<file path="src/rtl/alarm_trigger_ctrl.sv">
// alarm_trigger_ctrl: decides when the alarm sounds from stored alarm time vs running time.
//   Inputs : clock, reset (async, active-high), alarm_time_* / current_time_* (BCD hh:mm digits),
//            one_second (1-cycle tick), alarm_button (armed level), stop_alarm, snooze.
//   Outputs: sound_alarm (registered, 1 while ringing), alarm_state (0 IDLE, 1 RINGING, 2 SNOOZE).
//   Build option: define ALARM_SNOOZE_EN to build the SNOOZE state and its counters.
module alarm_trigger_ctrl #(
    parameter int RING_TIMEOUT_S = 60,
    parameter int SNOOZE_MIN     = 5
) (
    input  logic       clock,
    input  logic       reset,
    input  logic [3:0] alarm_time_ms_hr,
    input  logic [3:0] alarm_time_ls_hr,
    input  logic [3:0] alarm_time_ms_min,
    input  logic [3:0] alarm_time_ls_min,
    input  logic [3:0] current_time_ms_hr,
    input  logic [3:0] current_time_ls_hr,
    input  logic [3:0] current_time_ms_min,
    input  logic [3:0] current_time_ls_min,
    input  logic       one_second,
    input  logic       alarm_button,
    input  logic       stop_alarm,
    input  logic       snooze,
    output logic       sound_alarm,
    output logic [1:0] alarm_state
);
    localparam logic [1:0] IDLE    = 2'd0;
    localparam logic [1:0] RINGING = 2'd1;
    logic [1:0] state_q, state_d;
    logic [7:0] ring_sec_q, ring_sec_d;
    logic       match, match_q, trigger, quit;
`ifdef ALARM_SNOOZE_EN
    localparam logic [1:0] SNOOZE = 2'd2;
    logic [3:0] snooze_min_cnt_q, snooze_min_cnt_d;
    logic [5:0] snooze_sec_q, snooze_sec_d;
`else
    localparam int unused_snooze_min = SNOOZE_MIN;
    logic unused_snooze;
    assign unused_snooze = snooze;
`endif

    assign match = {alarm_time_ms_hr, alarm_time_ls_hr, alarm_time_ms_min, alarm_time_ls_min} ==
                   {current_time_ms_hr, current_time_ls_hr, current_time_ms_min, current_time_ls_min};
    // Only the first cycle of a match fires; match_q resets high so 00:00 == 00:00 after reset is silent.
    assign trigger     = match & ~match_q;
    assign quit        = stop_alarm | ~alarm_button;
    assign alarm_state = state_q;

    always_comb begin
        state_d    = state_q;
        ring_sec_d = ring_sec_q;
`ifdef ALARM_SNOOZE_EN
        snooze_min_cnt_d = snooze_min_cnt_q;
        snooze_sec_d     = snooze_sec_q;
`endif
        case (state_q)
            IDLE: begin
                if (trigger & alarm_button) begin
                    state_d    = RINGING;
                    ring_sec_d = 8'd0;
                end
            end
            RINGING: begin
                if (quit) state_d = IDLE;
`ifdef ALARM_SNOOZE_EN
                else if (snooze) begin
                    state_d          = SNOOZE;
                    snooze_min_cnt_d = 4'(SNOOZE_MIN);
                    snooze_sec_d     = 6'd0;
                end
`endif
                else if (one_second) begin
                    if (ring_sec_q == 8'(RING_TIMEOUT_S - 1)) state_d = IDLE;
                    else ring_sec_d = ring_sec_q + 8'd1;
                end
            end
`ifdef ALARM_SNOOZE_EN
            SNOOZE: begin
                if (quit) state_d = IDLE;
                else if (one_second) begin
                    if (snooze_sec_q == 6'd59) begin
                        snooze_sec_d     = 6'd0;
                        snooze_min_cnt_d = snooze_min_cnt_q - 4'd1;
                        if (snooze_min_cnt_q == 4'd1) begin
                            state_d    = RINGING;
                            ring_sec_d = 8'd0;
                        end
                    end else begin
                        snooze_sec_d = snooze_sec_q + 6'd1;
                    end
                end
            end
`endif
            default: state_d = IDLE;
        endcase
    end

    always_ff @(posedge clock or posedge reset) begin
        if (reset) begin
            state_q     <= IDLE;
            sound_alarm <= 1'b0;
            ring_sec_q  <= 8'd0;
            match_q     <= 1'b1;
`ifdef ALARM_SNOOZE_EN
            snooze_min_cnt_q <= 4'd0;
            snooze_sec_q     <= 6'd0;
`endif
        end else begin
            state_q     <= state_d;
            sound_alarm <= state_d == RINGING;
            ring_sec_q  <= ring_sec_d;
            match_q     <= match;
`ifdef ALARM_SNOOZE_EN
            snooze_min_cnt_q <= snooze_min_cnt_d;
            snooze_sec_q     <= snooze_sec_d;
`endif
        end
    end
endmodule

</file>
<file path="config.mk">
export PLATFORM = asap7
export DESIGN_NAME = alarm_trigger_ctrl
export DESIGN_NICKNAME = d
export VERILOG_FILES = /design/src/rtl/alarm_trigger_ctrl.sv
export SDC_FILE = /design/constraint.sdc
export NUM_CORES = 1
export LEC_CHECK = 0
export ABC_AREA = 1
export BUFFER_PORTS_ARGS = -buffer_cell BUFx2_ASAP7_75t_R
export CAP_MARGIN = 20
export CORE_AREA = 1 1 6.8 7
export CORNER = WC
export CTS_BUF_LIST = BUFx4_ASAP7_75t_R BUFx8_ASAP7_75t_R
export CTS_CLUSTER_SIZE = 20
export DETAILED_ROUTE_END_ITERATION = 6
export DIE_AREA = 0 0 7.8 8
export PLACE_DENSITY = 0.77
export SYNTH_ARGS = -nofsm -noshare
export SYNTH_HDL_FRONTEND = slang
export SYNTH_SLANG_ARGS = --single-unit
</file>
<file path="constraint.sdc">
# times in ps, capacitances in fF
create_clock -name clock -period 386 [get_ports clock]
set_input_delay 19.3 -clock clock [delete_from_list [all_inputs] [get_ports clock]]
set_output_delay 19.3 -clock clock [all_outputs]
set_load 2 [all_outputs]
</file>
==> results.yml, run 1 <==
status:
  outcome: "finished clean"
floorplan:
  core_area_um2: 32.46
  die-area_um2: 62.40
  die_h_um: 8
  num_io_pins: 41
  die_w_um: 7.800
  start_util_pct: 46.58
  rows: 21
cts:
  clkSinkCount: 10
  clk_latency_ps: 67
  cts_max_level: 1
  path_clk_slew_ps: 22
  clockRootBuffer: "BUFx4"
  ctsLongestPathBuffers: 2
  cts_tree: "built"
  cts_buffers: 3
setup_path:
  arrival_ps: 408
  cp_slowest_cell: "DFFASRHQNx1"
  start_kind: "register"
  worstPathMaxFanout: 8
  crit_chain: "INVx8, AND3x2, NAND2x2, NOR2x2, BUFx3, OAI21x1, NAND2x1"
  cp.required_ps: 425
  critPathKind: "reg2reg"
  cpPeakStageDelay_ps: 133
  end_kind: "register"
power:
  p_seq_share_pct: 27.4
  p_sw_share_pct: 31.78
  powerDensity_nw_per_um2: 2328
  p_clk_share_pct: 39.8
  p_int_mw: 0.03193
  ir_drop_mv: 2.161
  p_sw_mw: 0.01497
  p_leak_nw: 214.8
  combinationalPowerShare_pct: 32.8
timing:
  min_period_ps: 369.3
  fin_crit_sh_pct: 95.67
  slew_viol_final: 0
  final-hold-violation-count: 0
  timing.final.ws_setup_ps: 16.70
  max_slew_margin_pct: 55.98
  tightest_slew_ps: 140.9
  fin_worst_skew_ps: 1.965
  rsz0062_at_grt: "no"
  fin_tns_setup_ps: 0
  finalSetupViolCount: 0
  max_freq_ghz: 2.708
global_routing:
  grt_max_degree: 11
  grt_overflow: 0
  globalRouteTotalUtil_pct: 6.120
  grt_pass1_wl_um: 483
  grt_pass1_vias: 1166
final_layout:
  final_common_cell: "BUFx2"
  layout-drive-gt1-share_pct: 37.79
  final_area_um2: 20.24
  layout_common_cells: "BUFx2, NAND2x1, XNOR2x1"
  fill_cells: 181
  diodes: 0
  fin_util_pct: 62.35
  nets: 212
  stdcell_count: 214
  area_growth_syn_to_layout_pct: 33.85
place:
  place_inst: 208
  placed_area_um2: 19.54
  post-place-ws_ps: -2.170
  gp_congestion: 0.5288
  dpl.hpwl_um: 245.3
  io_buffers: 38
synth:
  yosys_warnings: 1
  syn_inst: 117
  synth_area_per_cell_um2: 0.1292
  synth_area_um2: 15.12
  synth-seq-area-share_pct: 25.07
  synth_cell_types: 24
  synth_seq_cells: 10
detailed_routing:
  viasPerCell: 4.939
  drt_wl_total_um: 282
  drt_iter0_markers: 2
  final_antenna_net_count: 0
  vias: 1057
  dr.pass1.iters: 2
  drc: 0
  drt-wirelength-per-cell_um: 1.318
min_path:
  min_path_type: "in2async"
job:
  drv_cap: 0
-- cell type report --
class                           count  area, um^2  share of cell area [%]
Tap cell                           42       1.225                   6.052
Clock buffer                        3      0.3062                   1.513
Tie cell                           11      0.4811                   2.378
Inverter                           14      0.8019                   3.963
Multi-Input combinational cell     88       10.19                   50.36
Sequential cell                    10       3.791                   18.73
Timing Repair Buffer               46       3.441                   17.00
-- sequential cells by signal, summed over array words and instances, names as in the netlist --
signal / cells
alarm_state: 1
match_q: 1
ring_sec_q: 8
-- cells by family after synthesis --
logic type / share of synthesized area, %
DFF: 25.07
xor gates and xnor gates: 18.51
buffers and inverters: 7.811
other: 0.5786
and+or+nand+nor: 35.10
AOI/OAI and AO/OA: 12.92
-- worst paths after layout --
check / startpoint / endpoint / slack (ps) / cells past startpoint
hold reg to reg: ring_sec_q[4] / ring_sec_q[4] / 107 / 3
setup reg to reg: alarm_state[0] / ring_sec_q[4] / 17 / 7
min in group clock: alarm_button / alarm_state[0] / 17 / 3
max in group asynchronous: reset / match_q / 307 / 3
hold / removal: reset / alarm_state[0] / 11 / 3
setup / recovery: alarm_state[0] / ring_sec_q[4] / 17 / 7
-- per-layer routing --
metal | wire length, um | share of wire, % | global-route usage, %
M6 | 0 | 0 | 0
M7 | 0 | 0 | 0
M5 | 19 | 6.7 | 3.709
M2 | 84 | 30 | 9.850
M4 | 30 | 11 | 3.455
M3 | 146 | 52 | 13.00
-- through the flow --
step	hold slack [ps]	power (mW)
floorplan	24.81	0.02171
global placement	60.61	0.02812
detailed placement	61.89	0.02847
CTS	12.16	0.04729
global route	14.82	0.04870
finish	10.52	0.04712
-- synthesized netlist by cell type, drive strengths merged --
cell	number	area, um^2
AND3	7	0.6269
DFFASRHQN	10	3.791
AO21	4	0.3499
TIEHI	1	0.04374
NOR2	11	1.137
OA21	2	0.2041
AND2	1	0.1458
TIELO	1	0.04374
BUF	3	0.4082
AND4	1	0.1021
NOR3	1	0.1604
XNOR2	16	2.799
OAI21	9	1.050
NAND2	32	2.974
NAND3	1	0.1604
AOI21	3	0.3499
INV	14	0.7727
-- worst max-delay path: cells and delay by family, from the launching register on --
| family | cells | cell delay (ps) |
|---|---|---|
| buffers and inverters | 2 | 70 |
| DFF | 1 | 133 |
| and+or+nand+nor | 4 | 112 |
| AOI/OAI and AO/OA | 1 | 22 |
-- power by group through the flow --
stage | clock, mW | sequential, mW | combinational (mW)
after global placement | 0 | 0.0132 | 0.0149
after floorplan | 0 | 0.0132 | 0.00848
final | 0.0187 | 0.0129 | 0.0155
after global routing | 0.0196 | 0.0129 | 0.0162
after detailed placement | 0 | 0.0132 | 0.0152
after CTS | 0.0189 | 0.0129 | 0.0155
-- what timing repair did --
action                                  CTS  global route
endpoints found under the setup margin    7             8
hold endpoints to repair                 10             0
pin swaps                                 0             0
gates cloned                              0             0
gates resized for setup                   1             3
setup buffers                             1             0
hold buffers                              2             0
Note: power is estimated with default switching activity, not from simulation.
==> inputs of run 2 (changes only) <==
==> config.mk (replaced) <==
export PLATFORM = asap7
export DESIGN_NAME = alarm_trigger_ctrl
export DESIGN_NICKNAME = d
export VERILOG_FILES = /design/src/rtl/alarm_trigger_ctrl.sv
export SDC_FILE = /design/constraint.sdc
export NUM_CORES = 1
export LEC_CHECK = 0
export BUFFER_PORTS_ARGS = -buffer_cell BUFx2_ASAP7_75t_R
export CAP_MARGIN = 20
export CORE_AREA = 2 2 7.3 7.5
export CORNER = WC
export CTS_BUF_LIST = BUFx4_ASAP7_75t_R BUFx8_ASAP7_75t_R
export CTS_CLUSTER_SIZE = 20
export DETAILED_ROUTE_END_ITERATION = 6
export DIE_AREA = 0 0 9.3 9.5
export PLACE_DENSITY = 0.76
export SYNTH_ARGS = -nofsm -noshare
export SYNTH_HDL_FRONTEND = slang
export SYNTH_SLANG_ARGS = --single-unit
==> results.yml, run 2 <==
place:
  dpl.hpwl_um: 235.2
  io_buffers: 38
  gp_congestion: 0.5063
  post-place-ws_ps: 3.635
min_path:
  min_from: "stop_alarm"
  hold_path_end: "alarm_state[0]"
  holdPathStages: 4
  min_path_type: "in2reg"
global_routing:
  grt_pass1_wl_um: 412
  globalRouteTotalUtil_pct: 3.648
  grt_pass1_vias: 915
  grt_overflow: 0
  grt_max_degree: 11
synth:
  synth_top_cell_by_area: "DFFASRHQNx1"
  netlist.area_leader.share_pct: 31.98
  synth.top_cells.by_count: "DFFASRHQNx1, XNOR2x2, XNOR2x1"
  synth_area_per_cell_um2: 0.1560
  synth_flop_cell: "DFFASRHQNx1"
  yosys_warnings: 1
  synth_seq_cells: 10
  synth-seq-area-share_pct: 31.98
  synth.most_common_cell: "DFFASRHQNx1"
  synth_area_um2: 11.85
  async_flop_share_pct: 100.0
  syn_inst: 76
  ys_top_cells_by_area: "DFFASRHQNx1, XNOR2x2, XNOR2x1, XOR2x2, AND5x2"
  synth_cell_types: 21
final_layout:
  regMostFlops: "ring_sec_q"
  final_common_cell: "BUFx2"
  layout-drive-gt1-share_pct: 56.30
  layout_common_cells: "BUFx2, DFFASRHQNx1, TIEHIx1"
  largest_register_ffs: 8
  fin_util_pct: 63.97
  area_growth_syn_to_layout_pct: 45.01
  nets: 174
  diodes: 0
timing:
  rsz0062_at_grt: "yes"
  slew_viol_final: 0
  fin_tns_setup_ps: 0
  fin_worst_skew_ps: 3.044
  finalSetupViolCount: 0
  min_period_ps: 384.9
  max_freq_ghz: 2.598
  tightest_slew_ps: 136.3
  fin_crit_sh_pct: 99.72
  timing.final.ws_setup_ps: 1.075
  final-hold-violation-count: 0
  max_slew_margin_pct: 57.42
cts:
  cts_tree: "built"
  cts_buffers: 3
  path_clk_slew_ps: 24
  clk_latency_ps: 68
  cts_max_level: 1
  clkSinkCount: 10
  clockRootBuffer: "BUFx4"
  ctsLongestPathBuffers: 2
floorplan:
  num_io_pins: 41
  die_w_um: 9.300
  start_util_pct: 44.11
  die-area_um2: 88.35
  rows: 19
  core_area_um2: 26.87
  die_h_um: 9.500
detailed_routing:
  drt_wl_total_um: 262
  vias: 887
  wl_m2_um: 82
  drc: 0
  route.m4.wl_um: 34
  routed-wl-m3_um: 109
  viasPerCell: 5.127
  drt-wirelength-per-cell_um: 1.514
  dr.pass1.iters: 2
  drt_iter0_markers: 3
  final_antenna_net_count: 0
setup_path:
  cp.required_ps: 428
  worst_r2r_endpoint: "ring_sec_q[6]"
  start_kind: "register"
  end_kind: "register"
  arrival_ps: 427
  rr_worst_depth: 5
  worstPathMaxFanout: 3
  critPathKind: "reg2reg"
  r2r_slack_ps: 1
  worstReg2RegStart: "ring_sec_q[2]"
status:
  outcome: "finished clean"
power:
  p_clk_share_pct: 41.9
  powerDensity_nw_per_um2: 3602
  ir_drop_mv: 2.492
  p_seq_share_pct: 31.3
  p_sw_mw: 0.01503
  p_leak_nw: 180.8
  combinationalPowerShare_pct: 26.8
  p_int_mw: 0.04670
  p_sw_share_pct: 24.27
job:
  drv_cap: 0
-- run 2: changes by cell type after synthesis, moves of 6 or more --
cell     before  now
NOR2x1        8    2
OAI21x1       9    0
NAND2x1      29    3
XNOR2x1      16    8
XNOR2x2       0    9
-- run 2: worst max-delay path by stage --
stage,start,endpoint,slack (ps),cells after the start
after floorplan,ring_sec_q[0],ring_sec_q[6],-7,5
after global placement,ring_sec_q[2],ring_sec_q[6],8,5
after detailed placement,ring_sec_q[2],ring_sec_q[6],4,5
after CTS,ring_sec_q[2],ring_sec_q[6],2,5
after global routing,ring_sec_q[2],ring_sec_q[6],-7,5
final,ring_sec_q[2],ring_sec_q[6],1,5
-- run 2: metrics by stage --
stage	power (mW)	hold slack, ps	area [um^2]	cells
final	0.06191	3.411	17.19	173
after global routing	0.06374	3.529	17.19	173
after CTS	0.06198	2.950	17.04	171
after detailed placement	0.03609	60.32	16.42	165
after global placement	0.03579	59.02	16.42	165
after floorplan	0.02937	24.81	12.25	85
-- run 2: logic make-up after synthesis --
logic type,Yosys count,share of synthesized area [%]
xor+xnor,22,30.75
simple gates,30,30.01
other cells,2,0.7380
buf+inv,9,4.059
flops,10,31.98
compound gates,3,2.460
-- run 2: power groups by stage --
stage	clock, mW	combinational, mW	sequential (mW)
after floorplan	0	0.00950	0.0199
after global placement	0	0.0161	0.0197
after detailed placement	0	0.0163	0.0198
after CTS	0.0260	0.0166	0.0193
after global routing	0.0269	0.0174	0.0194
final	0.0259	0.0166	0.0193
-- run 2: critical path: stages, from the launching register on --
cell and delay, ps:
DFFASRHQNx1 101, OR3x1 56, OR3x1 56, OR4x1 63, XOR2x2 56, AND2x4 26
-- run 2: routing by layer --
metal	vias to the layer above	GRT usage, %	share of wire, %
M4	30	2.536	13
M2	446	5.831	31
M1	350	-	-
M6	0	0	0
M7	-	0	0
M3	59	6.405	42
M5	2	3.511	14
-- run 2: layout make-up --
cell class,count,area [um^2]
fillers,140,9.681
multi-input cells,55,7.494
flip-flops and latches,10,3.791
repair buffers,49,3.572
well taps,38,1.108
clock buffers,4,0.4811
tie cells,11,0.4811
inverters,6,0.2624
-- run 2: timing repair --
item | CTS | global route
endpoints found under the setup margin | 0 | 3
setup buffers | 0 | 2
endpoints found under the hold margin | 10 | 0
hold buffers | 2 | 0
gates resized for setup | 0 | 0
==> inputs of run 3 (changes only) <==
==> constraint.sdc (replaced) <==
# times in ps, capacitances in fF
create_clock -name clock -period 386 [get_ports clock]
set_input_delay 77.2 -clock clock [delete_from_list [all_inputs] [get_ports clock]]
set_output_delay 77.2 -clock clock [all_outputs]
set_load 2 [all_outputs]
==> results.yml, run 3 (same netlist as run 2, synthesis figures left out) <==
power:
  p_seq_share_pct: 31.0
  p_clk_share_pct: 42.0
  p_sw_share_pct: 24.49
  powerDensity_nw_per_um2: 3590
  p_sw_mw: 0.01520
  ir_drop_mv: 2.010
  combinationalPowerShare_pct: 27.0
  p_int_mw: 0.04669
  total_power_mw: 0.06208
  p_leak_nw: 186.4
detailed_routing:
  drt_wl_total_um: 270
  drt_iter0_markers: 9
  drc: 0
  final_antenna_net_count: 0
  dr.pass1.iters: 2
  drt-wirelength-per-cell_um: 1.552
  vias: 904
  viasPerCell: 5.195
setup_path:
  start_kind: "register"
  rr_worst_depth: 5
  arrival_ps: 421
  worstPathMaxFanout: 3
  critPathKind: "reg2reg"
  cp.required_ps: 425
  end_kind: "register"
  r2r_slack_ps: 4
  worst_r2r_endpoint: "ring_sec_q[6]"
  endpoint: "ring_sec_q[6]"
  crit_start: "ring_sec_q[2]"
  worstReg2RegStart: "ring_sec_q[2]"
place:
  place_inst: 168
  placed_area_um2: 16.64
  io_buffers: 38
  post-place-ws_ps: -3.173
  gp_congestion: 0.5027
  dpl.hpwl_um: 245.2
final_layout:
  regMostFlops: "ring_sec_q"
  nets: 175
  final_common_cell: "BUFx2"
  diodes: 0
  largest_register_ffs: 8
  layout-drive-gt1-share_pct: 57.35
  fin_util_pct: 64.35
  stdcell_count: 174
  final_area_um2: 17.29
  area_growth_syn_to_layout_pct: 45.87
  layout_common_cells: "BUFx2, DFFASRHQNx1, TIEHIx1"
timing:
  rsz0062_at_grt: "yes"
  max_slew_margin_pct: 57.13
  fin_worst_skew_ps: 3.153
  slew_viol_final: 0
  whs_ps: 38.53
  fin_crit_sh_pct: 98.89
  tightest_slew_ps: 137.2
  fin_tns_setup_ps: 0
  final-hold-violation-count: 0
  max_freq_ghz: 2.620
  min_period_ps: 381.7
  timing.final.ws_setup_ps: 4.286
  finalSetupViolCount: 0
global_routing:
  grt_pass1_vias: 902
  globalRouteTotalUtil_pct: 3.838
  grt_pass1_wl_um: 422
  grt_max_degree: 11
  grt_overflow: 0
job:
  drv_cap: 0
floorplan:
  die_h_um: 9.500
  die_w_um: 9.300
  start_util_pct: 44.11
  rows: 19
  die-area_um2: 88.35
  core_area_um2: 26.87
  num_io_pins: 41
cts:
  cts_tree: "built"
  cts_max_level: 1
  cts_buffers: 3
  clk_latency_ps: 69
  path_clk_slew_ps: 24
  clockRootBuffer: "BUFx4"
  ctsLongestPathBuffers: 2
  clkSinkCount: 10
min_path:
  min_path_type: "in2async"
status:
  outcome: "finished clean"
==> run 3: power groups by stage <==
| stage | sequential, mW | combinational, mW | clock, mW |
|---|---|---|---|
| after floorplan | 0.0199 | 0.00950 | 0 |
| after global placement | 0.0197 | 0.0162 | 0 |
| after detailed placement | 0.0197 | 0.0167 | 0 |
| after CTS | 0.0193 | 0.0169 | 0.0265 |
| after global routing | 0.0193 | 0.0175 | 0.0277 |
| final | 0.0193 | 0.0168 | 0.0261 |
==> run 3: worst min path at each step <==
stage | slack, ps | to | startpoint | cells after the start
2_1_floorplan | 83 | alarm_state[0] | reset | 1
3_3_place_gp | 117 | alarm_state[0] | reset | 2
3_5_place_dp | 119 | alarm_state[0] | one_second | 3
4_1_cts | 41 | ring_sec_q[4] | reset | 2
5_1_grt | 40 | ring_sec_q[3] | reset | 2
6_report | 39 | ring_sec_q[3] | reset | 2
==> run 3: cell type report <==
class | instances | area, um^2
inverters | 6 | 0.2624
repair buffers | 50 | 3.660
flip-flops and latches | 10 | 3.791
clock buffers | 4 | 0.4811
fillers | 148 | 9.579
tie cells | 11 | 0.4811
multi-input cells | 55 | 7.509
well taps | 38 | 1.108
==> run 3: critical path: stages, from the launching register on <==
cell         delay, ps
DFFASRHQNx1         96
OR3x1               56
OR3x1               57
OR4x1               63
XOR2x2              54
AND2x4              26
==> run 3: timing repair <==
item                       in CTS  in global routing
setup endpoints to repair       1                  3
hold buffers                    0                  0
hold endpoints to repair        0                  0
gates resized for setup         0                  1
pin swaps                       0                  2
setup buffers                   1                  1
==> run 3: routing by layer <==
| metal | track usage (%) | vias up | wire length, um |
|---|---|---|---|
| M3 | 7.245 | 57 | 118 |
| M2 | 5.836 | 472 | 82 |
| M5 | 3.324 | 0 | 29 |
| M7 | 0 | - | 0 |
| M6 | 0 | 0 | 0 |
| M1 | - | 352 | - |
| M4 | 2.717 | 23 | 38 |
